This design was run with modified .lib files in place of the original ASAP7 PDK's. Gate delays, capacitances and power were changed (see the excerpt below), so these are not the results of the original ASAP7. The PDK's .lef, .gds and wire RC files are unchanged.

## src/rtl/dvfs_sequencer_if.sv

```systemverilog
// dvfs_sequencer_if: V/F control bus between the DPMU (master) and the dvfs_sequencer (slave).
// Request side: req_valid/req_ready handshake with tgt_v {vcore1,vcore2,vmem} and tgt_f {fcore1,fcore2,fmem}.
// thermal_trip is the emergency input. Status side: applied v_out/f_out codes, busy, done pulse, sticky tripped.
interface dvfs_sequencer_if;
  logic       req_valid;
  logic       req_ready;
  logic [5:0] tgt_v;
  logic [8:0] tgt_f;
  logic       thermal_trip;
  logic [5:0] v_out;
  logic [8:0] f_out;
  logic       busy;
  logic       done;
  logic       tripped;
  modport master (output req_valid, tgt_v, tgt_f, thermal_trip,
                  input  req_ready, v_out, f_out, busy, done, tripped);
  modport slave  (input  req_valid, tgt_v, tgt_f, thermal_trip,
                  output req_ready, v_out, f_out, busy, done, tripped);
endinterface

```

## src/rtl/dvfs_sequencer.sv

```systemverilog
// dvfs_sequencer: applies DPMU V/F targets in safe order (voltages up, frequencies, voltages down).
// Ports: clk, rst (sync, active-high), bus (dvfs_sequencer_if.slave) carrying the request handshake,
// targets, thermal_trip, applied v_out/f_out, busy, done and tripped.
// Optional emergency trip logic is built only when DVFS_EMERG_EN is defined.
module dvfs_sequencer #(
  parameter int V_SETTLE = 4,
  parameter int F_SETTLE = 2,
  parameter int CNT_W    = 4
) (
  input logic clk,
  input logic rst,
  dvfs_sequencer_if.slave bus
);
  typedef enum logic [2:0] {IDLE, V_UP, F_SET, V_DN, DONE} state_t;
  localparam logic [5:0] V_NORM = 6'b010101;
  localparam logic [8:0] F_NORM = 9'b010010010;
  state_t state_q, state_d;
  logic [CNT_W-1:0] cnt_q, cnt_d;
  logic [5:0] v_q, v_d, tv_q, tv_d, v_inc, v_dec;
  logic [8:0] f_q, f_d, tf_q, tf_d;
  logic done_q, done_d;
  // Look ahead to the first phase that still has work, so empty phases cost no cycles.
  // DONE is a closing cycle; the done pulse is registered out of it into the following IDLE cycle.
  function automatic state_t pick(input logic [5:0] v, tv, input logic [8:0] f, tf);
    logic up, dn;
    up = 1'b0;
    dn = 1'b0;
    for (int i = 0; i < 3; i++) begin
      up |= v[2*i+:2] < tv[2*i+:2];
      dn |= v[2*i+:2] > tv[2*i+:2];
    end
    return up ? V_UP : (f != tf) ? F_SET : dn ? V_DN : DONE;
  endfunction
  always_comb begin
    v_inc = v_q;
    v_dec = v_q;
    for (int i = 0; i < 3; i++) begin
      v_inc[2*i+:2] = v_q[2*i+:2] < tv_q[2*i+:2] ? v_q[2*i+:2] + 2'd1 : v_q[2*i+:2];
      v_dec[2*i+:2] = v_q[2*i+:2] > tv_q[2*i+:2] ? v_q[2*i+:2] - 2'd1 : v_q[2*i+:2];
    end
  end
`ifdef DVFS_EMERG_EN
  logic tripped_q, tripped_d;
`endif
  always_ff @(posedge clk) begin
    if (rst) begin
      state_q <= IDLE;
      cnt_q   <= '0;
      v_q     <= V_NORM;
      f_q     <= F_NORM;
      tv_q    <= V_NORM;
      tf_q    <= F_NORM;
      done_q  <= 1'b0;
    end else begin
      state_q <= state_d;
      cnt_q   <= cnt_d;
      v_q     <= v_d;
      f_q     <= f_d;
      tv_q    <= tv_d;
      tf_q    <= tf_d;
      done_q  <= done_d;
    end
  end
`ifdef DVFS_EMERG_EN
  always_ff @(posedge clk) tripped_q <= rst ? 1'b0 : tripped_d;
`endif
  // cnt_q == 0 inside a phase marks its update cycle; nonzero counts down the settle wait.
  always_comb begin
    state_d = state_q;
    cnt_d   = cnt_q;
    v_d     = v_q;
    f_d     = f_q;
    tv_d    = tv_q;
    tf_d    = tf_q;
    done_d  = 1'b0;
`ifdef DVFS_EMERG_EN
    tripped_d = tripped_q;
`endif
    if (state_q == IDLE) begin
      if (bus.req_valid) begin
        tv_d    = bus.tgt_v;
        tf_d    = bus.tgt_f;
        state_d = pick(v_q, bus.tgt_v, f_q, bus.tgt_f);
`ifdef DVFS_EMERG_EN
        tripped_d = 1'b0;
`endif
      end
    end else if (state_q == DONE) begin
      done_d  = 1'b1;
      state_d = IDLE;
    end else if (cnt_q == '0) begin
      v_d   = state_q == V_UP ? v_inc : state_q == V_DN ? v_dec : v_q;
      f_d   = state_q == F_SET ? tf_q : f_q;
      cnt_d = state_q == F_SET ? CNT_W'(F_SETTLE) : CNT_W'(V_SETTLE);
    end else begin
      cnt_d = cnt_q - 1'b1;
      if (cnt_q == CNT_W'(1)) state_d = pick(v_q, tv_q, f_q, tf_q);
    end
`ifdef DVFS_EMERG_EN
    if (bus.thermal_trip) begin
      f_d       = '0;
      state_d   = IDLE;
      cnt_d     = '0;
      done_d    = 1'b0;
      tripped_d = 1'b1;
    end
`endif
  end
  always_comb begin
    bus.req_ready = state_q == IDLE;
    bus.busy      = state_q != IDLE;
    bus.v_out     = v_q;
    bus.f_out     = f_q;
    bus.done      = done_q;
  end
`ifdef DVFS_EMERG_EN
  assign bus.tripped = tripped_q;
`else
  logic unused_trip;
  assign unused_trip = bus.thermal_trip;
  assign bus.tripped = 1'b0;
`endif
endmodule

```

## src/flat_wrapper.sv

```systemverilog
// flat-port wrapper written by rule: the top's interface ports become plain ports
module dvfs_sequencer_flat 
#(
  parameter int V_SETTLE = 4,
  parameter int F_SETTLE = 2,
  parameter int CNT_W    = 4
)
  (clk, rst, bus_req_valid, bus_tgt_v, bus_tgt_f, bus_thermal_trip, bus_req_ready, bus_v_out, bus_f_out, bus_busy, bus_done, bus_tripped);
  dvfs_sequencer_if bus_i ();
  input logic clk;
  input logic rst;
  input wire logic [$bits(bus_i.req_valid)-1:0] bus_req_valid;
  input wire logic [$bits(bus_i.tgt_v)-1:0] bus_tgt_v;
  input wire logic [$bits(bus_i.tgt_f)-1:0] bus_tgt_f;
  input wire logic [$bits(bus_i.thermal_trip)-1:0] bus_thermal_trip;
  output wire logic [$bits(bus_i.req_ready)-1:0] bus_req_ready;
  output wire logic [$bits(bus_i.v_out)-1:0] bus_v_out;
  output wire logic [$bits(bus_i.f_out)-1:0] bus_f_out;
  output wire logic [$bits(bus_i.busy)-1:0] bus_busy;
  output wire logic [$bits(bus_i.done)-1:0] bus_done;
  output wire logic [$bits(bus_i.tripped)-1:0] bus_tripped;
  assign bus_i.req_valid = bus_req_valid;
  assign bus_i.tgt_v = bus_tgt_v;
  assign bus_i.tgt_f = bus_tgt_f;
  assign bus_i.thermal_trip = bus_thermal_trip;
  assign bus_req_ready = bus_i.req_ready;
  assign bus_v_out = bus_i.v_out;
  assign bus_f_out = bus_i.f_out;
  assign bus_busy = bus_i.busy;
  assign bus_done = bus_i.done;
  assign bus_tripped = bus_i.tripped;
  dvfs_sequencer #(.V_SETTLE(V_SETTLE), .F_SETTLE(F_SETTLE), .CNT_W(CNT_W)) u_core (.clk(clk), .rst(rst), .bus(bus_i));
endmodule
```

## config.mk

```make
export PLATFORM = asap7
export DESIGN_NAME = dvfs_sequencer_flat
export DESIGN_NICKNAME = d
export VERILOG_FILES = /design/src/rtl/dvfs_sequencer_if.sv /design/src/rtl/dvfs_sequencer.sv /design/src/flat_wrapper.sv
export SDC_FILE = /design/constraint.sdc
export NUM_CORES = 1
export LEC_CHECK = 0
export BC_NLDM_LIB_FILES = /design/modified/asap7sc7p5t_AO_RVT_FF_nldm_211120.lib /design/modified/asap7sc7p5t_INVBUF_RVT_FF_nldm_220122.lib /design/modified/asap7sc7p5t_OA_RVT_FF_nldm_211120.lib /design/modified/asap7sc7p5t_SIMPLE_RVT_FF_nldm_211120.lib /design/modified/asap7sc7p5t_SEQ_RVT_FF_nldm_220123.lib
export BUFFER_PORTS_ARGS = -buffer_cell BUFx3_ASAP7_75t_R
export CORE_ASPECT_RATIO = 1.4
export CORE_UTILIZATION = 45
export CORNER = BC
export CTS_CLUSTER_DIAMETER = 10
export DETAILED_ROUTE_END_ITERATION = 10
export GPL_ROUTABILITY_DRIVEN = 0
export PLACE_DENSITY = 0.66
export SYNTH_ARGS = -nofsm -noshare
export SYNTH_HDL_FRONTEND = slang
export SYNTH_SLANG_ARGS = --single-unit
```

## constraint.sdc

```tcl
# times in ps, capacitances in fF
create_clock -name clk -period 620 [get_ports clk]
set_input_delay 62 -clock clk [delete_from_list [all_inputs] [get_ports clk]]
set_output_delay 62 -clock clk [all_outputs]
set_load 3 [all_outputs]
```

## asap7_excerpts/config.mk

```make
# Excerpt of asap7/config.mk
# A value set with ?= is a default, which the design's own settings replace.
export DONT_USE_CELLS          = *x1p*_ASAP7* *xp*_ASAP7*
export DONT_USE_CELLS          += SDF* ICG*
export IO_PLACER_H             ?= M4
export IO_PLACER_V             ?= M5
export MIN_ROUTING_LAYER       ?= M2
export MIN_CLK_ROUTING_LAYER   ?= M4
export MAX_ROUTING_LAYER       ?= M7
```

## asap7_excerpts/tech.lef

```lef
# Excerpt of asap7/lef/asap7_tech_1x_201209.lef
LAYER M2
  TYPE ROUTING ;
  DIRECTION HORIZONTAL ;
  WIDTH 0.018 ;
  PITCH 0.045 0.036 ;
END M2
LAYER M3
  TYPE ROUTING ;
  DIRECTION VERTICAL ;
  PITCH 0.036 ;
  WIDTH 0.018 ;
END M3
LAYER M4
  TYPE ROUTING ;
  DIRECTION HORIZONTAL ;
  PITCH 0.048 ;
  WIDTH 0.024 ;
END M4
LAYER M5
  TYPE ROUTING ;
  DIRECTION VERTICAL ;
  PITCH 0.048 ;
  WIDTH 0.024 ;
END M5
LAYER M6
  TYPE ROUTING ;
  DIRECTION HORIZONTAL ;
  PITCH 0.064 ;
  WIDTH 0.032 ;
END M6
LAYER M7
  TYPE ROUTING ;
  DIRECTION VERTICAL ;
  PITCH 0.064 ;
  WIDTH 0.032 ;
  TYPE ROUTING ;
  DIRECTION VERTICAL ;
END M7
# Excerpt of asap7/lef/asap7sc7p5t_28_R_1x_220121a.lef
SITE asap7sc7p5t
  CLASS CORE ;
  SIZE 0.054 BY 0.270 ;
END asap7sc7p5t
```

## asap7_excerpts/setRC.tcl

```tcl
# Excerpt of asap7/setRC.tcl
# Resistance in kohm and capacitance in fF, per um of wire. Final timing uses extracted values instead.
set_layer_rc -layer M2 -resistance 4.62311E-02 -capacitance 1.84542E-01
set_layer_rc -layer M3 -resistance 3.63251E-02 -capacitance 1.53955E-01
set_layer_rc -layer M4 -resistance 2.03083E-02 -capacitance 1.89434E-01
set_layer_rc -layer M5 -resistance 1.93005E-02 -capacitance 1.71593E-01
set_layer_rc -layer M6 -resistance 1.18619E-02 -capacitance 1.76146E-01
set_layer_rc -layer M7 -resistance 1.25311E-02 -capacitance 1.47030E-01
set_wire_rc -signal -resistance 3.23151E-02 -capacitance 1.73323E-01
set_wire_rc -clock -resistance 5.13971E-02 -capacitance 1.44549E-01
```

## asap7_excerpts/modified/cells.lib

```liberty
/* Modified .lib (not the original ASAP7 values) */
/* Excerpt of the modified library that the flow read. It holds, for a selection of cell families,
   the type with the most instances after synthesis of the first run. Some cells of the worst setup
   path after synthesis of the first run are included. Delay tables are given for some arcs of that
   path, cut to the rows and columns near its slews and loads. Where several tables fit an arc's
   edges, the slowest sets its delay; tables that set no delay on this path are left out. The other
   tables are samples, cut to their first index points. Units and nominal conditions, the same in
   each file, are given once. Everything else is left out. */
/* /design/modified/asap7sc7p5t_AO_RVT_FF_nldm_211120.lib (modified) */
library (asap7sc7p5t_AO_RVT_FF_nldm_211120) {
  delay_model : table_lookup;
  capacitive_load_unit (1,ff);
  leakage_power_unit : "1pW";
  time_unit : "1ps";
  voltage_unit : "1V";
  nom_voltage : 0.77;
  lu_table_template (delay_template_7x7_x1) {
    variable_1 : input_net_transition;
    variable_2 : total_output_net_capacitance;
  }
  power_lut_template (power_template_7x7_x1) {
    variable_1 : input_transition_time;
    variable_2 : total_output_net_capacitance;
  }
  cell (AO21x1_ASAP7_75t_R) {
    area : 0.08748;
    leakage_power () {
      value : 170.591;
    }
    pin (Y) {
      direction : output;
      function : "(A1 * A2) + (B)";
      internal_power () {
        related_pin : "B";
        when : "(!A1 * !A2)";
        rise_power (power_template_7x7_x1) {
          index_1 ("5, 10, 20");
          index_2 ("0.72, 1.44");
          values ( \
            "0.132037, 0.138248", \
            "0.125697, 0.130808", \
            "0.121985, 0.126618" \
          );
        }
      }
    }
    pin (A1) {
      direction : input;
      capacitance : 0.520807;
      rise_capacitance : 0.520807;
      fall_capacitance : 0.513741;
    }
    pin (A2) {
      direction : input;
      capacitance : 0.532705;
      rise_capacitance : 0.532705;
      fall_capacitance : 0.532561;
    }
    pin (B) {
      direction : input;
      capacitance : 0.532949;
      rise_capacitance : 0.526527;
      fall_capacitance : 0.532949;
    }
  }
  cell (AO32x1_ASAP7_75t_R) {
    area : 0.11664;
    pin (Y) {
      direction : output;
      function : "(A1 * A2 * A3) + (B1 * B2)";
      timing () {
        related_pin : "A3";
        timing_sense : positive_unate;
        timing_type : combinational;
        when : "(A1 * A2 * !B1 * !B2)";
        cell_rise (delay_template_7x7_x1) {
          index_1 ("10, 20, 40");
          index_2 ("0.72, 1.44");
          values ( \
            "27.648, 31.5684", \
            "29.5644, 33.4802", \
            "32.5601, 36.4895" \
          );
        }
      }
    }
    pin (A1) {
      direction : input;
      capacitance : 0.466984;
      rise_capacitance : 0.462868;
      fall_capacitance : 0.466984;
    }
    pin (A2) {
      direction : input;
      capacitance : 0.394579;
      rise_capacitance : 0.394579;
      fall_capacitance : 0.391766;
    }
    pin (A3) {
      direction : input;
      capacitance : 0.434656;
      rise_capacitance : 0.434656;
      fall_capacitance : 0.431619;
    }
    pin (B1) {
      direction : input;
      capacitance : 0.408164;
      rise_capacitance : 0.407534;
      fall_capacitance : 0.408164;
    }
    pin (B2) {
      direction : input;
      capacitance : 0.372195;
      rise_capacitance : 0.372195;
      fall_capacitance : 0.367882;
    }
  }
}
/* /design/modified/asap7sc7p5t_INVBUF_RVT_FF_nldm_220122.lib (modified) */
library (asap7sc7p5t_INVBUF_RVT_FF_nldm_211120) {
  lu_table_template (delay_template_7x7_x1) {
    variable_1 : input_net_transition;
    variable_2 : total_output_net_capacitance;
  }
  cell (BUFx2_ASAP7_75t_R) {
    area : 0.0729;
    leakage_power () {
      value : 120.03;
    }
    pin (Y) {
      direction : output;
      function : "A";
    }
    pin (A) {
      direction : input;
      capacitance : 0.438552;
      rise_capacitance : 0.438552;
      fall_capacitance : 0.438297;
    }
  }
  cell (BUFx3_ASAP7_75t_R) {
    area : 0.08748;
    pin (Y) {
      direction : output;
      function : "A";
      timing () {
        related_pin : "A";
        timing_sense : positive_unate;
        timing_type : combinational;
        cell_rise (delay_template_7x7_x1) {
          index_1 ("5, 10, 20");
          index_2 ("1.44, 2.88, 5.76");
          values ( \
            "19.9505, 22.8256, 27.8098", \
            "22.5798, 25.4175, 30.3828", \
            "27.2199, 30.0914, 35.0784" \
          );
        }
      }
    }
    pin (A) {
      direction : input;
      capacitance : 0.52707;
      rise_capacitance : 0.526958;
      fall_capacitance : 0.52707;
    }
  }
  cell (BUFx6f_ASAP7_75t_R) {
    area : 0.1458;
    pin (Y) {
      direction : output;
      function : "A";
      timing () {
        related_pin : "A";
        timing_sense : positive_unate;
        timing_type : combinational;
        cell_rise (delay_template_7x7_x1) {
          index_1 ("20, 40");
          index_2 ("5.76, 11.52");
          values ( \
            "29.2402, 34.2705", \
            "35.2965, 40.4529" \
          );
        }
      }
    }
    pin (A) {
      direction : input;
      capacitance : 1.0132;
      rise_capacitance : 1.0132;
      fall_capacitance : 1.01051;
    }
  }
  cell (INVx1_ASAP7_75t_R) {
    area : 0.04374;
    leakage_power () {
      value : 57.4045;
    }
    pin (Y) {
      direction : output;
      function : "!A";
      timing () {
        related_pin : "A";
        timing_sense : negative_unate;
        timing_type : combinational;
        cell_rise (delay_template_7x7_x1) {
          index_1 ("5, 10, 20");
          index_2 ("0.72, 1.44");
          values ( \
            "6.43508, 8.88193", \
            "8.26634, 10.9655", \
            "10.8579, 14.4433" \
          );
        }
      }
    }
    pin (A) {
      direction : input;
      capacitance : 0.690553;
      rise_capacitance : 0.690515;
      fall_capacitance : 0.690553;
    }
  }
}
/* /design/modified/asap7sc7p5t_OA_RVT_FF_nldm_211120.lib (modified) */
library (asap7sc7p5t_OA_RVT_FF_nldm_211120) {
  lu_table_template (delay_template_7x7_x1) {
    variable_1 : input_net_transition;
    variable_2 : total_output_net_capacitance;
  }
  power_lut_template (power_template_7x7_x1) {
    variable_1 : input_transition_time;
    variable_2 : total_output_net_capacitance;
  }
  cell (OA211x2_ASAP7_75t_R) {
    area : 0.11664;
    leakage_power () {
      value : 258.195;
    }
    pin (Y) {
      direction : output;
      function : "(A1 * B * C) + (A2 * B * C)";
      internal_power () {
        related_pin : "C";
        when : "(!A1 * A2 * B)";
        rise_power (power_template_7x7_x1) {
          index_1 ("5, 10, 20");
          index_2 ("1.44, 2.88, 5.76");
          values ( \
            "0.208009, 0.213447, 0.221816", \
            "0.20608, 0.211334, 0.219776", \
            "0.203686, 0.208124, 0.210713" \
          );
        }
      }
    }
    pin (A1) {
      direction : input;
      capacitance : 0.573636;
      rise_capacitance : 0.568837;
      fall_capacitance : 0.573636;
    }
    pin (A2) {
      direction : input;
      capacitance : 0.604644;
      rise_capacitance : 0.604271;
      fall_capacitance : 0.604644;
    }
    pin (B) {
      direction : input;
      capacitance : 0.463238;
      rise_capacitance : 0.463238;
      fall_capacitance : 0.456108;
    }
    pin (C) {
      direction : input;
      capacitance : 0.474097;
      rise_capacitance : 0.474097;
      fall_capacitance : 0.465491;
    }
  }
  cell (OA222x2_ASAP7_75t_R) {
    area : 0.17496;
    pin (Y) {
      direction : output;
      function : "(A1 * B1 * C1) + (A1 * B1 * C2) + (A1 * B2 * C1) + (A1 * B2 * C2) + (A2 * B1 * C1) + (A2 * B1 * C2) + (A2 * B2 * C1) + (A2 * B2 * C2)";
      timing () {
        related_pin : "C2";
        timing_sense : positive_unate;
        timing_type : combinational;
        when : "(!A1 * A2 * !B1 * B2 * !C1)";
        cell_rise (delay_template_7x7_x1) {
          index_1 ("5, 10, 20, 40");
          index_2 ("1.44, 2.88");
          values ( \
            "35.1333, 39.2778", \
            "36.2206, 40.3568", \
            "38.1554, 42.2834", \
            "41.3815, 45.5548" \
          );
        }
      }
    }
    pin (A1) {
      direction : input;
      capacitance : 0.692019;
      rise_capacitance : 0.691812;
      fall_capacitance : 0.692019;
    }
    pin (A2) {
      direction : input;
      capacitance : 0.645923;
      rise_capacitance : 0.637572;
      fall_capacitance : 0.645923;
    }
    pin (B1) {
      direction : input;
      capacitance : 0.644616;
      rise_capacitance : 0.644616;
      fall_capacitance : 0.637341;
    }
    pin (B2) {
      direction : input;
      capacitance : 0.596335;
      rise_capacitance : 0.594901;
      fall_capacitance : 0.596335;
    }
    pin (C1) {
      direction : input;
      capacitance : 0.648336;
      rise_capacitance : 0.648336;
      fall_capacitance : 0.640733;
    }
    pin (C2) {
      direction : input;
      capacitance : 0.612944;
      rise_capacitance : 0.611862;
      fall_capacitance : 0.612944;
    }
  }
}
/* /design/modified/asap7sc7p5t_SIMPLE_RVT_FF_nldm_211120.lib (modified) */
library (asap7sc7p5t_SIMPLE_RVT_FF_nldm_250407) {
  lu_table_template (delay_template_7x7) {
    variable_1 : input_net_transition;
    variable_2 : total_output_net_capacitance;
  }
  cell (AND2x2_ASAP7_75t_R) {
    area : 0.08748;
    cell_leakage_power : 143.482;
    leakage_power () {
      value : 143.482;
    }
    pin (Y) {
      direction : output;
      function : "(A * B)";
    }
    pin (A) {
      direction : input;
      capacitance : 0.565527;
      rise_capacitance : 0.565527;
      fall_capacitance : 0.554236;
    }
    pin (B) {
      direction : input;
      capacitance : 0.577011;
      rise_capacitance : 0.576139;
      fall_capacitance : 0.577011;
    }
  }
  cell (AND3x1_ASAP7_75t_R) {
    area : 0.08748;
    pin (Y) {
      direction : output;
      function : "(A * B * C)";
      timing () {
        related_pin : "C";
        timing_sense : positive_unate;
        timing_type : combinational;
        cell_rise (delay_template_7x7) {
          index_1 ("10, 20");
          index_2 ("0.72, 1.44");
          values ( \
            "22.6111, 25.9135", \
            "24.1333, 27.4467" \
          );
        }
      }
    }
    pin (A) {
      direction : input;
      capacitance : 0.653322;
      rise_capacitance : 0.652422;
      fall_capacitance : 0.653322;
    }
    pin (B) {
      direction : input;
      capacitance : 0.612447;
      rise_capacitance : 0.612447;
      fall_capacitance : 0.601276;
    }
    pin (C) {
      direction : input;
      capacitance : 0.645417;
      rise_capacitance : 0.645417;
      fall_capacitance : 0.633478;
    }
  }
  cell (AND4x1_ASAP7_75t_R) {
    area : 0.10206;
    pin (Y) {
      direction : output;
      function : "(A * B * C * D)";
      timing () {
        related_pin : "A";
        timing_sense : positive_unate;
        timing_type : combinational;
        cell_rise (delay_template_7x7) {
          index_1 ("10, 20");
          index_2 ("0.72, 1.44");
          values ( \
            "25.6437, 29.3064", \
            "28.9345, 32.5806" \
          );
        }
      }
    }
    pin (A) {
      direction : input;
      capacitance : 0.65759;
      rise_capacitance : 0.656388;
      fall_capacitance : 0.65759;
    }
    pin (B) {
      direction : input;
      capacitance : 0.613859;
      rise_capacitance : 0.613859;
      fall_capacitance : 0.603316;
    }
    pin (C) {
      direction : input;
      capacitance : 0.612111;
      rise_capacitance : 0.612111;
      fall_capacitance : 0.600632;
    }
    pin (D) {
      direction : input;
      capacitance : 0.630056;
      rise_capacitance : 0.630056;
      fall_capacitance : 0.617848;
    }
  }
  cell (MAJx2_ASAP7_75t_R) {
    area : 0.13122;
    cell_leakage_power : 206.517;
    leakage_power () {
      value : 206.517;
    }
    pin (Y) {
      direction : output;
      function : "(A * B) + (A * C) + (B * C)";
      timing () {
        related_pin : "A";
        timing_sense : positive_unate;
        timing_type : combinational;
        cell_rise (delay_template_7x7) {
          index_1 ("5, 10");
          index_2 ("1.44, 2.88, 5.76");
          values ( \
            "30.9797, 35.7727, 43.9721", \
            "33.6722, 38.4578, 46.6372" \
          );
        }
      }
    }
    pin (A) {
      direction : input;
      capacitance : 0.547874;
      rise_capacitance : 0.547874;
      fall_capacitance : 0.54762;
    }
    pin (B) {
      direction : input;
      capacitance : 1.03808;
      rise_capacitance : 1.02891;
      fall_capacitance : 1.03808;
    }
    pin (C) {
      direction : input;
      capacitance : 0.89396;
      rise_capacitance : 0.891843;
      fall_capacitance : 0.89396;
    }
  }
  cell (NAND2x1_ASAP7_75t_R) {
    area : 0.08748;
    cell_leakage_power : 137.283;
    leakage_power () {
      value : 137.283;
    }
    pin (Y) {
      direction : output;
      function : "(!A) + (!B)";
      timing () {
        related_pin : "A";
        timing_sense : negative_unate;
        timing_type : combinational;
        cell_rise (delay_template_7x7) {
          index_1 ("5, 10");
          index_2 ("0.72, 1.44");
          values ( \
            "8.68553, 10.9281", \
            "10.5213, 12.7772" \
          );
        }
      }
    }
    pin (A) {
      direction : input;
      capacitance : 1.25162;
      rise_capacitance : 1.25162;
      fall_capacitance : 1.21256;
    }
    pin (B) {
      direction : input;
      capacitance : 1.25344;
      rise_capacitance : 1.25157;
      fall_capacitance : 1.25344;
    }
  }
  cell (NOR2x1_ASAP7_75t_R) {
    area : 0.08748;
    cell_leakage_power : 91.2871;
    leakage_power () {
      value : 91.2871;
    }
    pin (Y) {
      direction : output;
      function : "(!A * !B)";
      timing () {
        related_pin : "A";
        timing_sense : negative_unate;
        timing_type : combinational;
        cell_rise (delay_template_7x7) {
          index_1 ("5, 10");
          index_2 ("0.72, 1.44, 2.88");
          values ( \
            "9.40427, 12.0226, 17.1436", \
            "11.0935, 13.7954, 18.942" \
          );
        }
      }
    }
    pin (A) {
      direction : input;
      capacitance : 1.10033;
      rise_capacitance : 1.06328;
      fall_capacitance : 1.10033;
    }
    pin (B) {
      direction : input;
      capacitance : 1.11523;
      rise_capacitance : 1.11523;
      fall_capacitance : 1.11325;
    }
  }
  cell (OR2x2_ASAP7_75t_R) {
    area : 0.08748;
    cell_leakage_power : 180.49;
    leakage_power () {
      value : 180.49;
    }
    pin (Y) {
      direction : output;
      function : "(A) + (B)";
      timing () {
        related_pin : "A";
        timing_sense : positive_unate;
        timing_type : combinational;
        cell_rise (delay_template_7x7) {
          index_1 ("5, 10");
          index_2 ("1.44, 2.88");
          values ( \
            "15.5692, 18.1365", \
            "17.2704, 19.831" \
          );
        }
      }
    }
    pin (A) {
      direction : input;
      capacitance : 0.62579;
      rise_capacitance : 0.612047;
      fall_capacitance : 0.62579;
    }
    pin (B) {
      direction : input;
      capacitance : 0.623526;
      rise_capacitance : 0.623526;
      fall_capacitance : 0.622903;
    }
  }
  cell (TIELOx1_ASAP7_75t_R) {
    area : 0.04374;
    cell_leakage_power : 1.61329;
    leakage_power () {
      value : 1.61329;
    }
    pin (L) {
      direction : output;
      function : "0";
    }
  }
  cell (XNOR2x2_ASAP7_75t_R) {
    area : 0.16038;
    cell_leakage_power : 297.924;
    leakage_power () {
      value : 297.924;
    }
    pin (Y) {
      direction : output;
      function : "(A * B) + (!A * !B)";
      timing () {
        related_pin : "A";
        timing_sense : non_unate;
        timing_type : combinational;
        cell_rise (delay_template_7x7) {
          index_1 ("5, 10");
          index_2 ("1.44, 2.88, 5.76");
          values ( \
            "21.7721, 24.1528, 28.4272", \
            "22.9852, 25.3717, 29.6417" \
          );
        }
      }
    }
    pin (A) {
      direction : input;
      capacitance : 1.08224;
      rise_capacitance : 1.07583;
      fall_capacitance : 1.08224;
    }
    pin (B) {
      direction : input;
      capacitance : 1.01434;
      rise_capacitance : 1.01434;
      fall_capacitance : 0.918217;
    }
  }
}
/* /design/modified/asap7sc7p5t_SEQ_RVT_FF_nldm_220123.lib (modified) */
library (asap7sc7p5t_SEQ_RVT_FF_nldm_220123) {
  lu_table_template (delay_template_7x7) {
    variable_1 : input_net_transition;
    variable_2 : total_output_net_capacitance;
  }
  power_lut_template (passive_power_template_7x1) {
    variable_1 : input_transition_time;
  }
  cell (DFFHQNx1_ASAP7_75t_R) {
    area : 0.2916;
    leakage_power () {
      value : 268.242;
    }
    pin (QN) {
      direction : output;
      function : "IQN";
      timing () {
        related_pin : "CLK";
        timing_sense : non_unate;
        timing_type : rising_edge;
        cell_rise (delay_template_7x7) {
          index_1 ("5, 10");
          index_2 ("0.72, 1.44");
          values ( \
            "48.9446, 53.775", \
            "51.2253, 55.998" \
          );
        }
      }
    }
    pin (CLK) {
      direction : input;
      capacitance : 0.563771;
      rise_capacitance : 0.558845;
      fall_capacitance : 0.563771;
      internal_power () {
        when : "(!D * !QN)";
        fall_power (passive_power_template_7x1) {
          index_1 ("5, 10");
          values ( \
            "0.656944, 0.651641" \
          );
        }
      }
    }
    pin (D) {
      direction : input;
      capacitance : 0.671058;
      rise_capacitance : 0.671058;
      fall_capacitance : 0.668796;
    }
    ff (IQN,IQNN) {
      clocked_on : "CLK";
      next_state : "!D";
    }
  }
}
```

(results with the modified .lib)
# Use of the excerpt's cells after synthesis of the first run
# synth_cells_by_type
lib_cell,n,area_um2
DFFHQNx1,38,11.081
AO21x1,37,3.237
INVx1,34,1.487
NAND2x1,22,1.925
OA211x2,21,2.449
AND2x2,10,0.875
OR2x2,10,0.875
BUFx2,10,0.729
XNOR2x2,9,1.443
AND3x1,7,0.612
BUFx6f,6,0.875
AND4x1,4,0.408
BUFx3,4,0.350
NOR2x1,4,0.350
OA222x2,2,0.350
MAJx2,2,0.262
AO32x1,1,0.117
TIELOx1,1,0.044
other types (27),66,8.471
total,288,35.940

# Worst setup path after synthesis of the first run, arc by arc
# No wires, ideal clock.
# synth_path_start
path_type,register -> register
launch_clock_arrival_ps,0.0
# synth_path_arcs
lib_cell,pins,edges,input_transition_ps,fanout,output_load_fF,cell_delay_ps
DFFHQNx1,CLK -> QN,rise -> rise,0.0,1,1.01,48.7
BUFx6f,A -> Y,rise -> rise,21.1,7,6.66,30.4
OA222x2,C2 -> Y,rise -> rise,17.9,1,0.63,35.4
AND4x1,D -> Y,rise -> rise,11.7,2,1.31,31.4
AND4x1,A -> Y,rise -> rise,17.7,2,1.32,31.2
AND3x1,C -> Y,rise -> rise,18.2,1,0.53,23.0
AO21x1,B -> Y,rise -> rise,10.4,1,0.43,17.2
AO32x1,A3 -> Y,rise -> rise,10.3,1,0.53,26.7
BUFx3,A -> Y,rise -> rise,14.0,1,0.67,22.9
# synth_capture
t_arrival_ps,266.7
t_required_ps,597.8
path_slack_ps,331.1

(results with the modified .lib)
==> results of run 1 <==
[cell usage in the layout (no fill, tap or decap), drive strengths merged]
cell,Yosys,final
NAND2,23,23
OA21,7,7
INV,40,41
BUF,22,42
NOR2,4,4
AND4,5,5
AO32,1,1
MAJ,2,2
AO22,2,2
AOI22,3,3
OR2,10,10
AND5,1,1
XOR2,9,9
TIELO,1,1
OA211,21,21
AO21,37,37
NOR3,2,2
OAI21,2,2
AND2,11,11
OA222,2,2
XNOR2,9,9
AOI211,1,1
AOI221,1,1
AND3,7,7
NAND3,1,1
OR3,9,9
OA22,2,2
DFFHQN,38,38
AO211,3,3
OR4,4,4
AOI21,4,4
AO221,4,4
[flip-flops by register name (all words and copies together) (netlist names)]
name              count
u_core.tv_q           6
u_core.tf_q           9
u_core.bus.done       1
u_core.bus.v_out      6
u_core.cnt_q          4
u_core.bus.f_out      9
u_core.state_q        3
[kinds of logic (layout without fill, tap and decap cells)]
family          count (synthesis)  in the layout
buf+inv                        62             83
other cells                     1              1
xor+xnor                       18             18
compound gates                 90             90
flops                          38             38
simple gates                   77             77
fa+ha+maj                       2              2
[report_power, final]
group	total (mW)	switching (mW)	leakage (nW)	internal (mW)
clock	0.0866	0.0360	1.18	0.0506
combinational	0.276	0.134	37.2	0.142
sequential	0.145	0.0276	10.3	0.118
[routing by layer]
layer	track usage, %	part of all wire (%)	vias to the layer above
M6	0	0	0
M3	16.54	53	127
M4	2.708	7.8	32
M7	0	0	-
M1	-	-	1021
M2	13.96	35	1324
M5	2.875	4.4	0
[layout make-up]
type,instances,area (µm²)
well taps,76,2.216
fillers,416,37.03
clock inverters,1,0.08748
multi-input cells,187,20.65
inverters,40,1.925
repair buffers,35,3.062
tie cells,1,0.04374
clock buffers,7,0.9185
flip-flops and latches,38,11.08
[metrics by stage]
stage / hold slack, ps / area, µm² / instances
after floorplan: 61.28 / 35.94 / 288
after global placement: 64.77 / 38.97 / 377
after detailed placement: 65.09 / 38.97 / 377
after CTS: 13.78 / 39.98 / 385
after global routing: 8.185 / 39.98 / 385
final: 15.53 / 39.98 / 385
[worst min-delay path by stage]
stage / from / end / slack, ps / depth (start not counted)
6_report: bus_tgt_f[2] / u_core.tf_q[2] / 16 / 2
5_1_grt: bus_tgt_f[2] / u_core.tf_q[2] / 8 / 2
4_1_cts: bus_tgt_f[2] / u_core.tf_q[2] / 14 / 2
3_5_place_dp: u_core.cnt_q[3] / u_core.cnt_q[3] / 65 / 2
3_3_place_gp: u_core.cnt_q[3] / u_core.cnt_q[3] / 65 / 2
2_1_floorplan: u_core.cnt_q[3] / u_core.cnt_q[3] / 61 / 2
[critical path: cells and delay by family (launching register included)]
family	cells	cell delay [ps]
DFF	1	89
buffers and inverters	2	58
and+or+nand+nor	2	61
==> impl_metrics.toml, run 1 <==
[synth]
ys_seq_area_share_pct = 30.83
synth_top_area_share_pct = 30.83
synth-compound-area-share_pct = 28.48
ys_seq_elements = 38
synth.area.top_cells = "DFFHQNx1 (31%), AO21x1 (9.0%), OA211x2 (6.8%), NAND2x1 (5.4%), INVx1 (4.1%)"
netlist_area_um2 = 35.94
synth_xor_area_share_pct = 8.032
async_reset_ff_share_pct = 0
postSynthAreaPerCell_um2 = 0.1248
synth_most_common_cell = "DFFHQNx1"
synth_top_flop_cell = "DFFHQNx1"
synth-simple-area-share_pct = 20.20
yosys_warnings = 1
synthCells = 288
yosysTopAreaCell = "DFFHQNx1"
synth_comb_area_leader = "compound AO/OA/AOI/OAI gates"
syn-num-nets = 307
synth_adder_area_share_pct = 0.7302
synth_commonest_cells = "DFFHQNx1 (38), AO21x1 (37), INVx1 (34)"
ys_types = 45

[timing]
fin_crit_sh_pct = 55.89
tightest_slew_ps = 142.2
max_slew_margin_pct = 55.56
max_clock_freq_ghz = 2.886
rsz0062_at_grt = "no"
setup_tns_ps = 0
skew_ps = 5.850
finalHoldViolCount = 0
period_minus_slack_ps = 346.5
setup-violations-final = 0
final_max_slew_viol_count = 0
setup_slack_ps = 273.5

[die]
pin_count = 38
die_h_um = 12.57
die_x_um = 9.552
core_um2 = 77.01
rows = 38
start_util_pct = 46.67
die_area_um2 = 120.1

[setup_path]
worstSetupEndpoint = "bus_req_ready"
r2r_slack_ps = 311
critPathRequiredTime_ps = 558
crit_path_end_kind = "primary output"
ff2ff_path_depth = 6
arrival_ps = 285
crit_type = "register to primary output"
crit_path_start = "u_core.state_q[1]"
start_kind = "register"
cpMaxStageDelayCell = "DFFHQNx1"
worstPathCellList = "AND2x4 > NAND2x2 > INVx5 > BUFx3"
cp_max_fo = 16
slowest_delay_ps = 89
r2r-start = "u_core.state_q[1]"
reg2reg_to = "u_core.tf_q[4]"

[drt]
wl_per_cell_um = 1.834
drc_errors = 0
vias = 2504
postRouteAntennaNets = 0
wl_m2_um = 245
route.m3.wl_um = 374
drtIter0Drc = 54
wl_um = 706
via_per_inst = 6.504
first_pass_iters = 4
dr_wl_m4_um = 55

[cells_and_area]
fin_util_pct = 51.91
drive_above_1_share_pct = 41.75
n_antenna_cell = 0
area_delta_synth_final_pct = 11.24
nNetsFinal = 327

[clock_network]
cts_setup_buffers = 0
cts_tree = "done"
cts_buffers = 5
cts.repair.resized = 0
cts_buffer_depth = 2
clkTransAtPathRegs_ps = 52
clk_latency_ps = 72
cts_root_buffer = "BUFx2"
htreeDepth = 2
cts-hold-fix-buffers = 0
cts_sinks = 38

[power_and_ir_drop]
power_density_mw_per_mm2 = 12710
p_leak_nw = 48.61
power.total_uw = 508.3
peakVddDrop_uv = 3077

[global_route]
first_global_vias = 2470
grt_util_all_layers_pct = 7.476
grt_max_degree = 22
grt_first_pass_wirelength_um = 1122
grt.overflow.total = 0

[placement]
dp_hpwl_um = 526.5
place_ws_ps = 323.4
port_buffers = 35

[worst_hold_path]
min_path_type = "input port to register"

[run_status]
status = "complete, no violations"

[flow_run]
cap_viol_max_count = 0
Note: power is estimated with default switching activity, not from simulation.
==> run 2: changes to the inputs <==
==> constraint.sdc (replaced) <==
# times in ps, capacitances in fF
create_clock -name clk -period 320 [get_ports clk]
set_input_delay 32 -clock clk [delete_from_list [all_inputs] [get_ports clk]]
set_output_delay 32 -clock clk [all_outputs]
set_load 3 [all_outputs]
(results with the modified .lib)
==> impl_metrics.toml, run 2 (synthesized netlist as in run 1, its figures left out) <==
[run_status]
status = "complete, no violations"

[power_and_ir_drop]
intPower_uw = 624.7
seqPwrFrac_pct = 27.5
peakVddDrop_uv = 5773
clkPwrFrac_pct = 15.9
p_comb_share_pct = 56.6
netSwitchingFraction_pct = 38.43
power.switching_uw = 389.9
p_leak_nw = 50.85
power_density_mw_per_mm2 = 24140

[timing]
fin_crit_sh_pct = 94.75
setup_tns_ps = 0
max_slew_margin_pct = 63.73
finalHoldViolCount = 0
skew_ps = 8.090
tightest_slew_ps = 116.1
whs_ps = 8.506
period_minus_slack_ps = 303.2
rsz0062_at_grt = "no"
final_max_slew_viol_count = 0
max_clock_freq_ghz = 3.298
setup_slack_ps = 16.82
setup-violations-final = 0

[setup_path]
arrival_ps = 357
crit_type = "register to register"
cp_max_fo = 7
crit_path_end_kind = "register"
start_kind = "register"
critPathRequiredTime_ps = 374

[worst_hold_path]
min_path_type = "input port to register"

[placement]
placed_cell_area_um2 = 39.82
port_buffers = 35
dp_hpwl_um = 553.7
place_ws_ps = 30.00

[clock_network]
cts_setup_buffers = 0
cts_buffer_depth = 2
clk_latency_ps = 73
cts.repair.resized = 0
cts_tree = "done"
cts_sinks = 38
clkTransAtPathRegs_ps = 53
cts_root_buffer = "BUFx2"
cts_buffers = 5
htreeDepth = 2

[drt]
vias = 2572
wl_per_cell_um = 1.747
first_pass_iters = 3
via_per_inst = 6.258
drtIter0Drc = 35
postRouteAntennaNets = 0
drc_errors = 0
wl_um = 718

[cells_and_area]
drive_above_1_share_pct = 46.27
nNetsFinal = 353
fin_util_pct = 54.58
multi_input_area_um2 = 20.65
area_delta_synth_final_pct = 16.96
regArea_um2 = 11.08
final_cell_area_um2 = 42.03
layout_commonest_cell = "BUFx3"
n_antenna_cell = 0
mostFrequentLayoutCells = "BUFx3 (43), DFFHQNx1 (38), AO21x1 (37)"
nFillCells = 454

[die]
start_util_pct = 46.67
die_area_um2 = 120.1
rows = 38
core_um2 = 77.01
die_h_um = 12.57
pin_count = 38
die_x_um = 9.552

[global_route]
grt_max_degree = 20
grt_first_pass_wirelength_um = 1203
first_global_vias = 2645
grt.overflow.total = 0
grt_util_all_layers_pct = 7.879

[flow_run]
cap_viol_max_count = 0
-- run 2: what timing repair did --
item	4_1_cts	5_1_grt
setup endpoints to repair	0	0
hold buffers	15	2
endpoints found under the hold margin	15	2
-- run 2: final timing paths --
check                      startpoint           endpoint  slack, ps  cells past startpoint
setup / recovery  u_core.bus.v_out[1]  u_core.state_q[2]         17                      6
hold / removal           bus_tgt_f[0]     u_core.tf_q[0]          9                      3
setup reg to reg  u_core.bus.v_out[1]  u_core.state_q[2]         17                      6
hold reg to reg       u_core.cnt_q[3]    u_core.cnt_q[3]         68                      2
-- run 2: area by class of cell --
| cell class | instances | share of cell area (%) |
|---|---|---|
| Clock buffer | 6 | 1.908 |
| Clock inverter | 2 | 0.4162 |
| Inverter | 40 | 4.579 |
| Multi-Input combinational cell | 187 | 49.12 |
| Sequential cell | 38 | 26.36 |
| Tap cell | 76 | 5.272 |
| Tie cell | 1 | 0.1041 |
| Timing Repair Buffer | 61 | 12.24 |
-- run 2: power by group through the flow --
stage	sequential, mW	clock [mW]	combinational, mW
global placement	0.284	0	0.568
global route	0.284	0.170	0.600
detailed placement	0.285	0	0.569
finish	0.279	0.161	0.574
floorplan	0.264	0	0.494
CTS	0.280	0.164	0.576
-- run 2: metrics by stage --
step                std cells  power [mW]
floorplan                 288      0.7576
global route              411       1.054
detailed placement        386      0.8537
finish                    411       1.015
CTS                       409       1.019
global placement          386      0.8523
-- run 2: metal layers --
| metal | track usage (%) | routed length [µm] |
|---|---|---|
| M5 | 2.704 | 29 |
| M7 | 0 | 0 |
| M2 | 15.66 | 262 |
| M3 | 17.40 | 388 |
| M4 | 2.188 | 38 |
| M6 | 0 | 0 |
-- run 2: worst max-delay path, stage by stage (launching register included) --
cell and delay (ps):
DFFHQNx1 95, AO211x2 55, AND4x1 33, AND4x1 33
AND3x1 24, AO21x1 18, AO32x1 28
